==> src/rtl/fifo_wr_arbiter_if.sv <==
// Write-side bundle between NREQ valid/ready sources, the arbiter and the FIFO write port.
// The master modport is the arbiter's view; slave is the sources/FIFO side.
interface fifo_wr_arbiter_if #(
    parameter int NREQ  = 4,
    parameter int DSIZE = 8,
    parameter int ASIZE = 10,
    parameter int IDW   = $clog2(NREQ)
);
    logic [NREQ-1:0]       req_valid;
    logic [NREQ*DSIZE-1:0] req_data;
    logic [NREQ-1:0]       req_last;
    logic [NREQ-1:0]       req_ready;
    logic                  f_wen;
    logic [IDW+DSIZE-1:0]  f_wdata;
    logic                  f_full;
    logic [ASIZE-1:0]      f_wuse;

    modport master (
        input  req_valid, req_data, req_last, f_full, f_wuse,
        output req_ready, f_wen, f_wdata
    );

    modport slave (
        output req_valid, req_data, req_last, f_full, f_wuse,
        input  req_ready, f_wen, f_wdata
    );
endinterface

==> src/rtl/fifo_wr_arbiter.sv <==
// Round-robin burst arbiter sharing one FIFO write port among NREQ sources.
// Each written word is tagged with its source ID in the upper IDW bits.
module fifo_wr_arbiter #(
    parameter int NREQ  = 4,
    parameter int DSIZE = 8,
    parameter int ASIZE = 10,
    parameter int BURST = 16
) (
    input  logic              wclk,
    input  logic              rst_n,
    fifo_wr_arbiter_if.master bus,
    output logic [NREQ-1:0]   grant,
    output logic              busy
);
    localparam int IDW = $clog2(NREQ);
    localparam int CW  = $clog2(BURST + 1);
    localparam logic [ASIZE:0] DEPTH_W = {1'b1, {ASIZE{1'b0}}};
    localparam logic [ASIZE:0] BURST_W = (ASIZE+1)'(BURST);

    typedef enum logic {IDLE, XFER} state_t;

    state_t          state, state_nx;
    logic [IDW-1:0]  owner, rr, pick, cand;
    logic            pick_ok, space_ok, beat_acc, burst_end;
    logic [CW-1:0]   beat_cnt;

    // Pessimistic: f_wuse lags reads, so a full burst must fit against the stale count.
    assign space_ok = (({1'b0, bus.f_wuse} + BURST_W) <= DEPTH_W);
    assign beat_acc = bus.f_wen;

    always_ff @(posedge wclk or negedge rst_n) begin
        if (!rst_n) begin
            state    <= IDLE;
            grant    <= '0;
            rr       <= IDW'(NREQ - 1);
            owner    <= '0;
            beat_cnt <= '0;
        end else begin
            state <= state_nx;
            case (state)
                IDLE: if (state_nx == XFER) begin
                    owner    <= pick;
                    grant    <= NREQ'(1) << pick;
                    beat_cnt <= '0;
                end
                XFER: begin
                    if (burst_end) begin
                        rr    <= owner;
                        grant <= '0;
                    end else if (beat_acc) begin
                        beat_cnt <= beat_cnt + 1'b1;
                    end
                end
                default: ;
            endcase
        end
    end

    // First valid source after the last-served one, wrapping.
    always_comb begin
        pick    = '0;
        pick_ok = 1'b0;
        cand    = '0;
        for (int unsigned i = 1; i <= NREQ; i++) begin
            cand = IDW'((32'(rr) + i) % NREQ);
            if (!pick_ok && bus.req_valid[cand]) begin
                pick    = cand;
                pick_ok = 1'b1;
            end
        end
        burst_end = beat_acc && (bus.req_last[owner] || (beat_cnt == CW'(BURST - 1)));
        state_nx  = state;
        case (state)
            IDLE:    if (pick_ok && space_ok) state_nx = XFER;
            XFER:    if (burst_end) state_nx = IDLE;
            default: state_nx = IDLE;
        endcase
    end

    always_comb begin
        bus.req_ready = '0;
        bus.f_wen     = 1'b0;
        busy          = (state == XFER);
        if (state == XFER) begin
            bus.req_ready[owner] = ~bus.f_full;
            bus.f_wen            = bus.req_valid[owner] & ~bus.f_full;
        end
        bus.f_wdata = {owner, bus.req_data[owner*DSIZE +: DSIZE]};
    end
endmodule

==> src/flat_wrapper.sv <==
// flat-port wrapper written by rule: the top's interface ports become plain ports
module fifo_wr_arbiter_flat 
#(
    parameter int NREQ  = 4,
    parameter int DSIZE = 8,
    parameter int ASIZE = 10,
    parameter int BURST = 16
)
  (wclk, rst_n, grant, busy, bus_req_valid, bus_req_data, bus_req_last, bus_f_full, bus_f_wuse, bus_req_ready, bus_f_wen, bus_f_wdata);
  fifo_wr_arbiter_if #(.NREQ(NREQ), .DSIZE(DSIZE), .ASIZE(ASIZE), .IDW((2))) bus_i ();
  input  logic wclk;
  input  logic rst_n;
  output logic [NREQ-1:0] grant;
  output logic busy;
  input wire logic [$bits(bus_i.req_valid)-1:0] bus_req_valid;
  input wire logic [$bits(bus_i.req_data)-1:0] bus_req_data;
  input wire logic [$bits(bus_i.req_last)-1:0] bus_req_last;
  input wire logic [$bits(bus_i.f_full)-1:0] bus_f_full;
  input wire logic [$bits(bus_i.f_wuse)-1:0] bus_f_wuse;
  output wire logic [$bits(bus_i.req_ready)-1:0] bus_req_ready;
  output wire logic [$bits(bus_i.f_wen)-1:0] bus_f_wen;
  output wire logic [$bits(bus_i.f_wdata)-1:0] bus_f_wdata;
  assign bus_i.req_valid = bus_req_valid;
  assign bus_i.req_data = bus_req_data;
  assign bus_i.req_last = bus_req_last;
  assign bus_i.f_full = bus_f_full;
  assign bus_i.f_wuse = bus_f_wuse;
  assign bus_req_ready = bus_i.req_ready;
  assign bus_f_wen = bus_i.f_wen;
  assign bus_f_wdata = bus_i.f_wdata;
  fifo_wr_arbiter #(.NREQ(NREQ), .DSIZE(DSIZE), .ASIZE(ASIZE), .BURST(BURST)) u_core (.wclk(wclk), .rst_n(rst_n), .bus(bus_i), .grant(grant), .busy(busy));
endmodule
==> config.mk <==
export PLATFORM = asap7
export DESIGN_NAME = fifo_wr_arbiter_flat
export DESIGN_NICKNAME = d
export VERILOG_FILES = /design/src/rtl/fifo_wr_arbiter_if.sv /design/src/rtl/fifo_wr_arbiter.sv /design/src/flat_wrapper.sv
export SDC_FILE = /design/constraint.sdc
export NUM_CORES = 1
export LEC_CHECK = 0
export ABC_AREA = 0
export BUFFER_PORTS_ARGS = -buffer_cell BUFx2_ASAP7_75t_R
export CAP_MARGIN = 30
export CORE_MARGIN = 1.2
export CORE_UTILIZATION = 44
export CORNER = WC
export CTS_BUF_LIST = BUFx16f_ASAP7_75t_R
export DETAILED_ROUTE_END_ITERATION = 16
export PLACE_DENSITY = 0.78
export SYNTH_ARGS = -nofsm -noshare
export SYNTH_HDL_FRONTEND = slang
export SYNTH_SLANG_ARGS = --single-unit
==> constraint.sdc <==
# times in ps, capacitances in fF
create_clock -name wclk -period 377 [get_ports wclk]
set_input_delay 75.4 -clock wclk [delete_from_list [all_inputs] [get_ports wclk]]
set_output_delay 75.4 -clock wclk [all_outputs]
set_load 5 [all_outputs]
# Word-level counts from Yosys, hierarchy flattened

Cells that the tools add are included.

Shift operators: 2
$add $sub $neg: 6
Magnitude comparators: 7
Reductions and logical operators: 14
Equal/unequal tests: 5
Mux-type cells: 34
Bitwise operators: 4

Operator list:

| kind                    | number |
|---|---|
| $shiftx A32 B6 Y8       | 1 |
| $lt A2 B3 Y1 const B    | 5 |
| $mux W5                 | 3 |
| $mux W1                 | 14 |
| $bmux W1 S2             | 6 |
| $mux W4                 | 3 |
| $add A10 B5 Y11 const B | 1 |
| $le A11 B11 Y1 const B  | 1 |
| $pmux W5 S2             | 1 |
| $mux W2                 | 4 |
| $pmux W4 S2             | 1 |
| $logic_and A1 B1 Y1     | 6 |
| $ne A2 B2 Y1 const B    | 3 |
| $reduce_and A2 Y1       | 3 |
| $add A5 B1 Y5 const B   | 1 |
| $eq A5 B4 Y1 const B    | 1 |
| $add A2 B1 Y2 const B   | 2 |
| $add A2 B2 Y2 const B   | 2 |
| $and A4 B4 Y4           | 1 |
| $shl A1 B2 Y4 const A   | 1 |
| $logic_not A1 Y1        | 3 |
| $reduce_and A3 Y1       | 1 |
| $demux W1 S2            | 1 |
| $ge A2 B1 Y1 const B    | 1 |
| 5 further kinds         | 6 |

Bits of input ports: 53
Output and inout bits: 20
Flip-flop bits (word level): 14

# Longest topological paths before layout

Gate-level depths: netlist (run 1).

Word-level depth: 18
Mapped depth: 7
Gate-level depth less buffers: 5

# Worst setup path after synthesis (run 1)

No wires, ideal clock.

Path kind: reg2out
Start point: register u_core.owner[0]
End point: output port bus_f_wdata[1]
Arrival: 344.1 ps
Path buffers: 3
Stages on the path, launching flop included: 7
Slack: -42.5 ps
Required time: 301.6 ps
Cell sequence: DFFASRHQNx1 > BUFx6f > INVx1 > BUFx2 > BUFx2 > AO21x1 > OA21x2

Word-level cells in the longest chain between the ends: 1

Ends and longest elaborated chain:

| item                     | line                  | source |
|---|---|---|
| start: declaration       | fifo_wr_arbiter.sv:23 | `logic [IDW-1:0] owner, rr, pick, cand;` |
| start signal: assignment | fifo_wr_arbiter.sv:42 | `owner <= pick;` |
| $shiftx A32 B6 Y8        | fifo_wr_arbiter.sv:88 | `bus.f_wdata = {owner, bus.req_data[owner*DSIZE +: DSIZE]};` |
| end: declaration         | flat_wrapper.sv:22    | `output wire logic [$bits(bus_i.f_wdata)-1:0] bus_f_wdata;` |

No other way between the ends.

# Worst setup path after layout (run 1)

Start point: register u_core.owner[0]
End point: output port bus_f_wdata[7]

Same word-level chain as after synthesis.

==> reports/metrics.yaml, run 1 <==
outcome: "finished, violations left"
violations: "setup timing"
ys.warnings.count: 1
fin_ws_ps: -78.84
ir_drop_mv: 4.015
coreArea_um2: 43.74
die_h_um: 9.225
fin_setup_tns_ps: -1387
vias: 2018
vias_per_cell: 6.042
net-switching-power_uw: 193.7
clk_latency_ps: 50
die_w_um: 9.225
dp.cells: 323
worst_ep_arrival_time_ps: 380
cts_root_buffer: "BUFx16f"
area_growth_pct: 55.55
instances_no_fill: 334
cts_htree_levels: 1
grt_max_degree: 15
grtUsageTotal_pct: 7.639
drc: 0
routed_wl_um: 541
grt.overflow.total: 0
clkSinkCount: 14
place_congestion: 0.5104
p_clk_share_pct: 12.5
synth-seq-cells: 14
finClkSkew_ps: 1.906
clock.fmax_ghz: 2.194
endpoint_kind: "output pin"
required_ps: 302
internal_power_uw: 275.9
ys_seq_area_share_pct: 25.89
post-place-ws_ps: -41.95
drive_above_1_share_pct: 63.29
first_iter_violations: 36
min_period_ps: 455.8
hold_viol: 0
maxSlewHeadroom_pct: 68.69
cp-start-kind: "register"
slew_viol_final: 0
drt-pass1-iter-count: 4
comb_power_share_pct: 74.2
cts_buffers: 3
synth_cells: 172
dp.final_hpwl_um: 445.4
ys_types: 29
grt_setup_unrepaired: "true"
start_util_pct: 46.87
rrSetupSlack_ps: -60
clockBufferDepth: 2
tightest_slew_ps: 100.2
tritoncts: "built"
ant_nets: 0
clk_pin_slew_ps: 13
maxCapViolCount: 0
dieArea_um2: 85.10
finalCritPeriodShare_pct: 120.9
leakage_uw: 0.3868
wl_per_cell_um: 1.620
insertedDiodeCount: 0
nNetsFinal: 340
rows: 24
p_sw_share_pct: 41.21
critPathKind: "register to output pin"
finalSetupViolations: 25
syn_area_per_cell_um2: 0.1192
p_per_area_nw_per_um2: 14740
io_pins: 73
path_max_fanout: 7
port_buffers: 72
hold_path.class: "input port to async pin"
grt_pass1_vias: 1969
power_frac_seq_pct: 13.3
grt_pass1_wl_um: 849
syn-cell-area_um2: 20.50
## critical path, cell delays in order (launching register included)
cell	delay, ps
DFFASRHQNx1	123
BUFx6f	49
AND2x2	32
AO21x1	33
OR2x2	34
OA21x2	27
BUFx6f	30
## state kept, by name, indices dropped and copies added (netlist names)
register and flops:
u_core.busy 1, u_core.owner 2, u_core.beat_cnt 5, u_core.rr 2
u_core.grant 4
## per-layer routing
layer | global-route usage (%) | wire length (µm)
M7 | 0 | 0
M6 | 0 | 0
M5 | 4.516 | 39
M4 | 4.299 | 67
M3 | 14.76 | 250
M2 | 13.95 | 183
## per-stage QoR
| stage | cell area (µm²) | total power (µW) | hold slack [ps] | util, % |
|---|---|---|---|---|
| 3_5_place_dp | 29.16 | 369.4 | 82.40 | 66.67 |
| 3_3_place_gp | 29.16 | 367.3 | 81.83 | 66.67 |
| 5_1_grt | 31.89 | 486.7 | 40.72 | 72.90 |
| 2_1_floorplan | 21.17 | 300.5 | 32.56 | - |
| 6_report | 31.89 | 470.0 | 37.36 | 72.90 |
| 4_1_cts | 30.85 | 441.3 | 37.62 | 70.53 |
## cell usage after synthesis (all sizes together)
master     instances  share of area [%]
AO222              1               0.85
NAND3              1               0.78
INV               19                4.1
OR4                3                1.5
BUF               12                5.8
AOI22              1               0.71
OAI21              6                3.4
AOI211             2                1.7
OR2               10                4.3
OA21              13                6.5
NOR2               5                2.1
DFFASRHQN         14                 26
AND4               1               0.50
NOR3               1               0.78
AND2              22                9.4
OAI22              2                1.4
OA211             12                6.8
AO21              23                9.8
OR5                1               0.57
AO31               3                3.4
AND3               6                2.6
NAND2              4                1.7
AO221              3                2.1
AOI21              3                1.7
OR3                3                1.3
TIEHI              1               0.21
## layout make-up
class,count,area [µm²]
flip-flops and latches,14,5.307
repair buffers,109,9.287
tie cells,14,0.6124
clock buffers,3,0.9623
inverters,19,0.9185
well taps,48,1.400
fillers,235,11.85
clock inverters,1,0.05832
multi-input cells,126,13.34
## logic make-up (layout without fill, tap and decap cells)
group | Yosys count | after routing | synth area share [%]
flip-flops | 14 | 14 | 25.89
AND/OR/NAND/NOR | 57 | 57 | 25.46
buffers and inverters | 31 | 132 | 9.957
AO/OA/AOI/OAI | 69 | 69 | 38.48
other | 1 | 14 | 0.2134
## layout by cell type, fill, tap and decap left out, drive strengths merged, types with 4 or more instances in the layout
master / n
BUF: 112
AO21: 23
AND2: 22
INV: 20
DFFASRHQN: 14
TIEHI: 14
OA21: 13
OA211: 12
OR2: 10
AND3: 6
OAI21: 6
NOR2: 5
NAND2: 4
## timing repair
item	in CTS	in global routing
pin swaps	1	2
hold buffers	0	0
setup buffers	5	0
gates resized for setup	13	35
setup endpoints to repair	25	30
gates cloned	0	2
hold endpoints to repair	0	0
## worst paths after layout
kind	from	end	cells past startpoint
worst min register to register	u_core.beat_cnt[3]$_DFFE_PN0P_	u_core.beat_cnt[3]$_DFFE_PN0P_	1
worst max-delay path	u_core.owner[0]$_DFFE_PN0P_	bus_f_wdata[7]	6
max in group asynchronous	rst_n	u_core.rr[0]$_DFFE_PN1P_	1
min in group wclk	u_core.beat_cnt[3]$_DFFE_PN0P_	u_core.beat_cnt[3]$_DFFE_PN0P_	1
worst max register to register	u_core.owner[0]$_DFFE_PN0P_	u_core.grant[1]$_DFFE_PN0P_	7
worst min-delay path	rst_n	u_core.beat_cnt[4]$_DFFE_PN0P_	1
## power groups by stage
stage / clock network (µW) / logic [µW] / registers (µW)
2_1_floorplan: 0 / 241 / 59.6
3_3_place_gp: 0 / 306 / 61.0
3_5_place_dp: 0 / 308 / 61.4
4_1_cts: 58.9 / 321 / 61.7
5_1_grt: 60.2 / 363 / 63.8
6_report: 58.6 / 349 / 62.7
(Power assumes the default switching activity.)
==> inputs of run 2 (changes only) <==
--- a/config.mk
+++ b/config.mk
@@ -8,12 +8,14 @@
 export ABC_AREA = 0
 export BUFFER_PORTS_ARGS = -buffer_cell BUFx2_ASAP7_75t_R
 export CAP_MARGIN = 30
+export CELL_PAD_IN_SITES_DETAIL_PLACEMENT = 0
+export CELL_PAD_IN_SITES_GLOBAL_PLACEMENT = 1
 export CORE_MARGIN = 1.2
-export CORE_UTILIZATION = 44
+export CORE_UTILIZATION = 32
 export CORNER = WC
 export CTS_BUF_LIST = BUFx16f_ASAP7_75t_R
 export DETAILED_ROUTE_END_ITERATION = 16
-export PLACE_DENSITY = 0.78
+export PLACE_DENSITY_LB_ADDON = 0.1
 export SYNTH_ARGS = -nofsm -noshare
 export SYNTH_HDL_FRONTEND = slang
 export SYNTH_SLANG_ARGS = --single-unit
==> reports/metrics.yaml, run 2 (synthesis gave the netlist of run 1 again) <==
comb_power_share_pct: 75.9
max_flop_register: "u_core.beat_cnt"
endpoint_kind: "output pin"
p_per_area_nw_per_um2: 14660
cts_htree_levels: 1
slew_viol_final: 0
rrSetupSlack_ps: -65
cts_buffers: 3
cp-start-kind: "register"
vias_per_cell: 5.822
outcome: "finished, violations left"
crit_path_top_delay_cell: "DFFASRHQNx1"
path_max_fanout: 7
drt-pass1-iter-count: 4
crit_path_max_incr_delay_ps: 117
grt_pass1_wl_um: 914
die_w_um: 10.40
grt_setup_unrepaired: "true"
grt.overflow.total: 0
required_ps: 302
port_buffers: 72
net-switching-power_uw: 201.8
vias: 2055
io_pins: 73
critical_path.cell_chain: "BUFx6f -> BUFx12f -> AND2x4 -> AO21x1 -> OA21x2 -> BUFx6f"
hold_path.class: "input port to async pin"
critPathKind: "register to output pin"
finalCritPeriodShare_pct: 119.2
p_sw_share_pct: 40.58
layout_commonest_cell: "BUFx2"
hold_ws_ps: 40.30
hold_viol: 0
nNetsFinal: 350
clk_pin_slew_ps: 13
worst_ep_arrival_time_ps: 374
worstReg2RegEnd: "u_core.grant[1]$_DFFE_PN0P_"
finClkSkew_ps: 1.251
die_h_um: 10.40
cts_root_buffer: "BUFx16f"
finalSetupViolations: 24
fin_setup_tns_ps: -1308
dp.final_hpwl_um: 463.9
instances_no_fill: 353
tightest_slew_ps: 105.3
grt_pass1_vias: 2005
place_congestion: 0.5550
ant_nets: 0
power_frac_seq_pct: 12.5
min_period_ps: 449.4
dieArea_um2: 108.2
crit_top_cell: "BUFx6f"
drive_above_1_share_pct: 65.08
clock.fmax_ghz: 2.225
p_clk_share_pct: 11.6
coreArea_um2: 62.15
rows: 29
post-place-ws_ps: -38.85
drc: 0
clockBufferDepth: 2
maxCapViolCount: 0
most-common-layout-cells: "BUFx2 (83), AO21x1 (23), BUFx6f (20)"
grtUsageTotal_pct: 6.497
ctsHoldBuffers: 0
fin_ws_ps: -72.41
start_util_pct: 32.98
clkSinkCount: 14
routed_wl_um: 573
reg.largest.list: "u_core.beat_cnt: 5 flops, u_core.grant: 4 flops"
first_iter_violations: 32
insertedDiodeCount: 0
grt_max_degree: 15
r2r_start: "u_core.owner[0]$_DFFE_PN0P_"
tritoncts: "built"
maxSlewHeadroom_pct: 67.09
ir_drop_mv: 3.572
reg2reg_depth: 8
internal_power_uw: 295.1
violations: "setup timing"
largest_reg_flops: 5
area_growth_pct: 65.44
clk_latency_ps: 49
leakage_uw: 0.4275
wl_per_cell_um: 1.623
dp.cells: 338
[run 2: cell count changes in the layout (fill, tap and decap cells not counted), sizes merged]
cell  before  now
BUF      112  122
INV       20   19
[run 2: power by group through the flow]
| stage | logic [µW] | registers (µW) | clock network (µW) |
|---|---|---|---|
| after floorplan | 241 | 59.6 | 0 |
| after global placement | 313 | 61.4 | 0 |
| after detailed placement | 312 | 61.7 | 0 |
| after CTS | 361 | 62.0 | 57.8 |
| after global routing | 393 | 63.4 | 59.2 |
| final | 377 | 62.1 | 57.7 |
[run 2: per-stage QoR]
stage          instance area, µm²  util (%)  total power (µW)
2_1_floorplan               21.17         -             300.5
3_3_place_gp                29.85     48.02             374.4
3_5_place_dp                29.85     48.02             373.4
4_1_cts                     32.91     52.94             481.0
5_1_grt                     33.91     54.56             516.1
6_report                    33.91     54.56             497.3
[run 2: layer usage]
| layer | wire (µm) | GRT usage (%) | vias up |
|---|---|---|---|
| M7 | 0 | 0 | - |
| M6 | 0 | 0 | 0 |
| M5 | 33 | 3.013 | 0 |
| M4 | 62 | 3.493 | 33 |
| M3 | 269 | 12.40 | 119 |
| M2 | 208 | 13.01 | 1067 |
| M1 | - | - | 836 |
[run 2: final cells by class]
type / count / area (µm²)
tie: 14 / 0.6124
tap: 58 / 1.691
sequential: 14 / 5.307
fill: 377 / 28.24
inverter: 19 / 0.9040
timing repair buffer: 119 / 10.57
multi-input combinational: 126 / 13.87
clock buffer: 3 / 0.9623
[run 2: worst max-delay path by stage]
stage | to | from | slack [ps]
finish | bus_f_wdata[2] | u_core.owner[0]$_DFFE_PN0P_ | -72
global route | u_core.grant[0]$_DFFE_PN0P_ | u_core.owner[0]$_DFFE_PN0P_ | -83
CTS | bus_f_wdata[0] | u_core.owner[0]$_DFFE_PN0P_ | -72
detailed placement | u_core.beat_cnt[3]$_DFFE_PN0P_ | u_core.owner[0]$_DFFE_PN0P_ | -39
global placement | bus_f_wen | u_core.owner[0]$_DFFE_PN0P_ | -37
floorplan | u_core.grant[0]$_DFFE_PN0P_ | u_core.owner[0]$_DFFE_PN0P_ | -28
[run 2: worst max-delay path, delay by kind of cell (launching register included)]
kind,cells,cell delay [ps]
flip-flops,1,117
AND/OR/NAND/NOR,1,27
buffers and inverters,3,108
AO/OA/AOI/OAI,2,70
[run 2: timing repair]
| action | in CTS | in global routing |
|---|---|---|
| gates resized for setup | 49 | 19 |
| pin swaps | 20 | 18 |
| endpoints found under the setup margin | 26 | 26 |
| setup buffers | 8 | 2 |
| cloned | 2 | 0 |
==> inputs of run 3 (changes only) <==
--- a/config.mk
+++ b/config.mk
@@ -11,7 +11,7 @@
 export CELL_PAD_IN_SITES_DETAIL_PLACEMENT = 0
 export CELL_PAD_IN_SITES_GLOBAL_PLACEMENT = 1
 export CORE_MARGIN = 1.2
-export CORE_UTILIZATION = 32
+export CORE_UTILIZATION = 36
 export CORNER = WC
 export CTS_BUF_LIST = BUFx16f_ASAP7_75t_R
 export DETAILED_ROUTE_END_ITERATION = 16
==> constraint.sdc (replaced) <==
# times in ps, capacitances in fF
create_clock -name wclk -period 440 [get_ports wclk]
set_input_delay 88 -clock wclk [delete_from_list [all_inputs] [get_ports wclk]]
set_output_delay 88 -clock wclk [all_outputs]
set_load 5 [all_outputs]
==> reports/metrics.yaml, run 3 (synthesis gave the netlist of run 1 again) <==
p_total_uw: 393.7
critical_path.cell_chain: "BUFx6f -> BUFx12f -> AND2x4 -> AO21x1 -> OA21x2 -> BUFx6f"
start_util_pct: 37.73
nNetsFinal: 327
r2r_start: "u_core.owner[0]$_DFFE_PN0P_"
p_clk_share_pct: 12.8
port_buffers: 72
die_w_um: 9.946
critPathBufInv: 3
crit_top_cell: "BUFx6f"
grt_pass1_vias: 1998
maxSlewHeadroom_pct: 68.41
most-common-layout-cells: "BUFx2 (74), AO21x1 (23), INVx1 (17)"
grt.overflow.total: 0
routed_wl_um: 532
vias: 1968
critPathKind: "register to output pin"
crit_path_max_incr_delay_ps: 115
finClkSkew_ps: 1.569
violations: "setup timing"
reg2reg_depth: 7
dieArea_um2: 98.92
placed_cell_area_um2: 28.14
min_period_ps: 460.6
endpoint_kind: "output pin"
leakage_uw: 0.3748
clkSinkCount: 14
cts_root_buffer: "BUFx16f"
grt_pass1_wl_um: 866
insertedDiodeCount: 0
clockBufferDepth: 2
max_flop_register: "u_core.beat_cnt"
required_ps: 352
drt-pass1-iter-count: 2
clk_latency_ps: 49
coreArea_um2: 54.33
clk_pin_slew_ps: 13
finalCritPeriodShare_pct: 104.7
worstReg2RegEnd: "u_core.grant[0]$_DFFE_PN0P_"
cts_htree_levels: 1
p_sw_share_pct: 41.64
wl_m2_um: 192
wl_per_cell_um: 1.627
clock.fmax_ghz: 2.171
die_h_um: 9.946
fin_area_um2: 31.26
rows: 27
finalSetupViolations: 11
slew_viol_final: 0
grt_setup_unrepaired: "true"
hold_viol: 0
largest_reg_flops: 5
post-route-util_pct: 57.54
area_growth_pct: 52.49
reg.largest.list: "u_core.beat_cnt: 5 flops, u_core.grant: 4 flops"
tritoncts: "built"
crit_path_top_delay_cell: "DFFASRHQNx1"
drive_above_1_share_pct: 60.44
vias_per_cell: 6.018
dp.final_hpwl_um: 433.1
layout_commonest_cell: "BUFx2"
cp-start-kind: "register"
place_congestion: 0.5322
fin_ws_ps: -20.59
tightest_slew_ps: 101.1
worst_ep_arrival_time_ps: 373
rrSetupSlack_ps: -3
p_per_area_nw_per_um2: 12600
internal_power_uw: 229.4
wl_m3_um: 222
dr_wl_m4_um: 66
cts_buffers: 3
ant_nets: 0
maxCapViolCount: 0
net-switching-power_uw: 163.9
io_pins: 73
comb_power_share_pct: 73.4
grtUsageTotal_pct: 6.681
drc: 0
hold_path.class: "input port to async pin"
critPathTopFamily: "flip-flops"
power_frac_seq_pct: 13.8
fillerInstances: 325
ctsHoldBuffers: 0
first_iter_violations: 42
ir_drop_mv: 2.574
path_max_fanout: 7
outcome: "finished, violations left"
grt_max_degree: 15
## run 3: cell types whose count changed in the layout (fill, tap and decap cells not counted), moves of 2 or more
cell    change
AND2x2      +2
AND2x4      -2
BUFx2       -9
BUFx3       -7
BUFx6f      -8
INVx1       +3
INVx2       -2
NOR2x1      +2
NOR2x2      -2
## run 3: through the flow
| stage | setup WS (ps) | setup TNS [ps] | hold WS (ps) | cells |
|---|---|---|---|---|
| after floorplan | 7.915 | 0 | 45.16 | 185 |
| after global placement | 10.37 | 0 | 82.22 | 316 |
| after detailed placement | 4.562 | 0 | 83.56 | 316 |
| after CTS | -18.64 | -168.2 | 51.50 | 328 |
| after global routing | -32.57 | -313.9 | 54.30 | 327 |
| final | -20.59 | -176.7 | 51.97 | 327 |
## run 3: worst reg2reg max path: stages, from the launching register on
cell	delay (ps)
DFFASRHQNx1	115
BUFx2	55
OR2x2	37
OA211x2	53
AOI211x1	22
BUFx5	49
OA211x2	46
AO31x2	34
## run 3: cell type report
| class | instances | area, µm² | share of cell area (%) |
|---|---|---|---|
| repair buffers | 96 | 8.252 | 26.40 |
| clock buffers | 3 | 0.9623 | 3.078 |
| flip-flops and latches | 14 | 5.307 | 16.98 |
| clock inverters | 1 | 0.05832 | 0.1866 |
| multi-input cells | 126 | 13.63 | 43.61 |
| tie cells | 14 | 0.6124 | 1.959 |
| well taps | 54 | 1.575 | 5.037 |
| inverters | 19 | 0.8602 | 2.752 |
## run 3: what timing repair did
item,in CTS,in global routing
resized for setup,39,9
gates cloned,1,0
setup endpoints to repair,9,21
setup buffers,7,0
pin swaps,12,2
## run 3: worst max-delay path by stage
stage	start	depth (start not counted)	endpoint	slack, ps
floorplan	u_core.owner[0]$_DFFE_PN0P_	6	bus_f_wdata[1]	8
global placement	u_core.owner[0]$_DFFE_PN0P_	7	u_core.grant[0]$_DFFE_PN0P_	10
detailed placement	u_core.owner[0]$_DFFE_PN0P_	7	u_core.grant[1]$_DFFE_PN0P_	5
CTS	u_core.owner[0]$_DFFE_PN0P_	6	bus_f_wdata[2]	-19
global route	u_core.owner[0]$_DFFE_PN0P_	7	bus_f_wen	-33
finish	u_core.owner[0]$_DFFE_PN0P_	6	bus_f_wdata[2]	-21
## run 3: routing by layer
| layer | track usage (%) | part of all wire, % |
|---|---|---|
| M4 | 3.783 | 12 |
| M6 | 0 | 0 |
| M7 | 0 | 0 |
| M5 | 4.229 | 9.6 |
| M3 | 11.91 | 42 |
| M2 | 13.17 | 36 |
## run 3: power groups by stage
stage	Clock (µW)	Sequential, µW	Combinational, µW
after global routing	51.8	55.6	302
final	50.3	54.3	289
after detailed placement	0	54.1	249
after global placement	0	53.9	250
after floorplan	0	51.0	204
after CTS	50.6	54.4	287
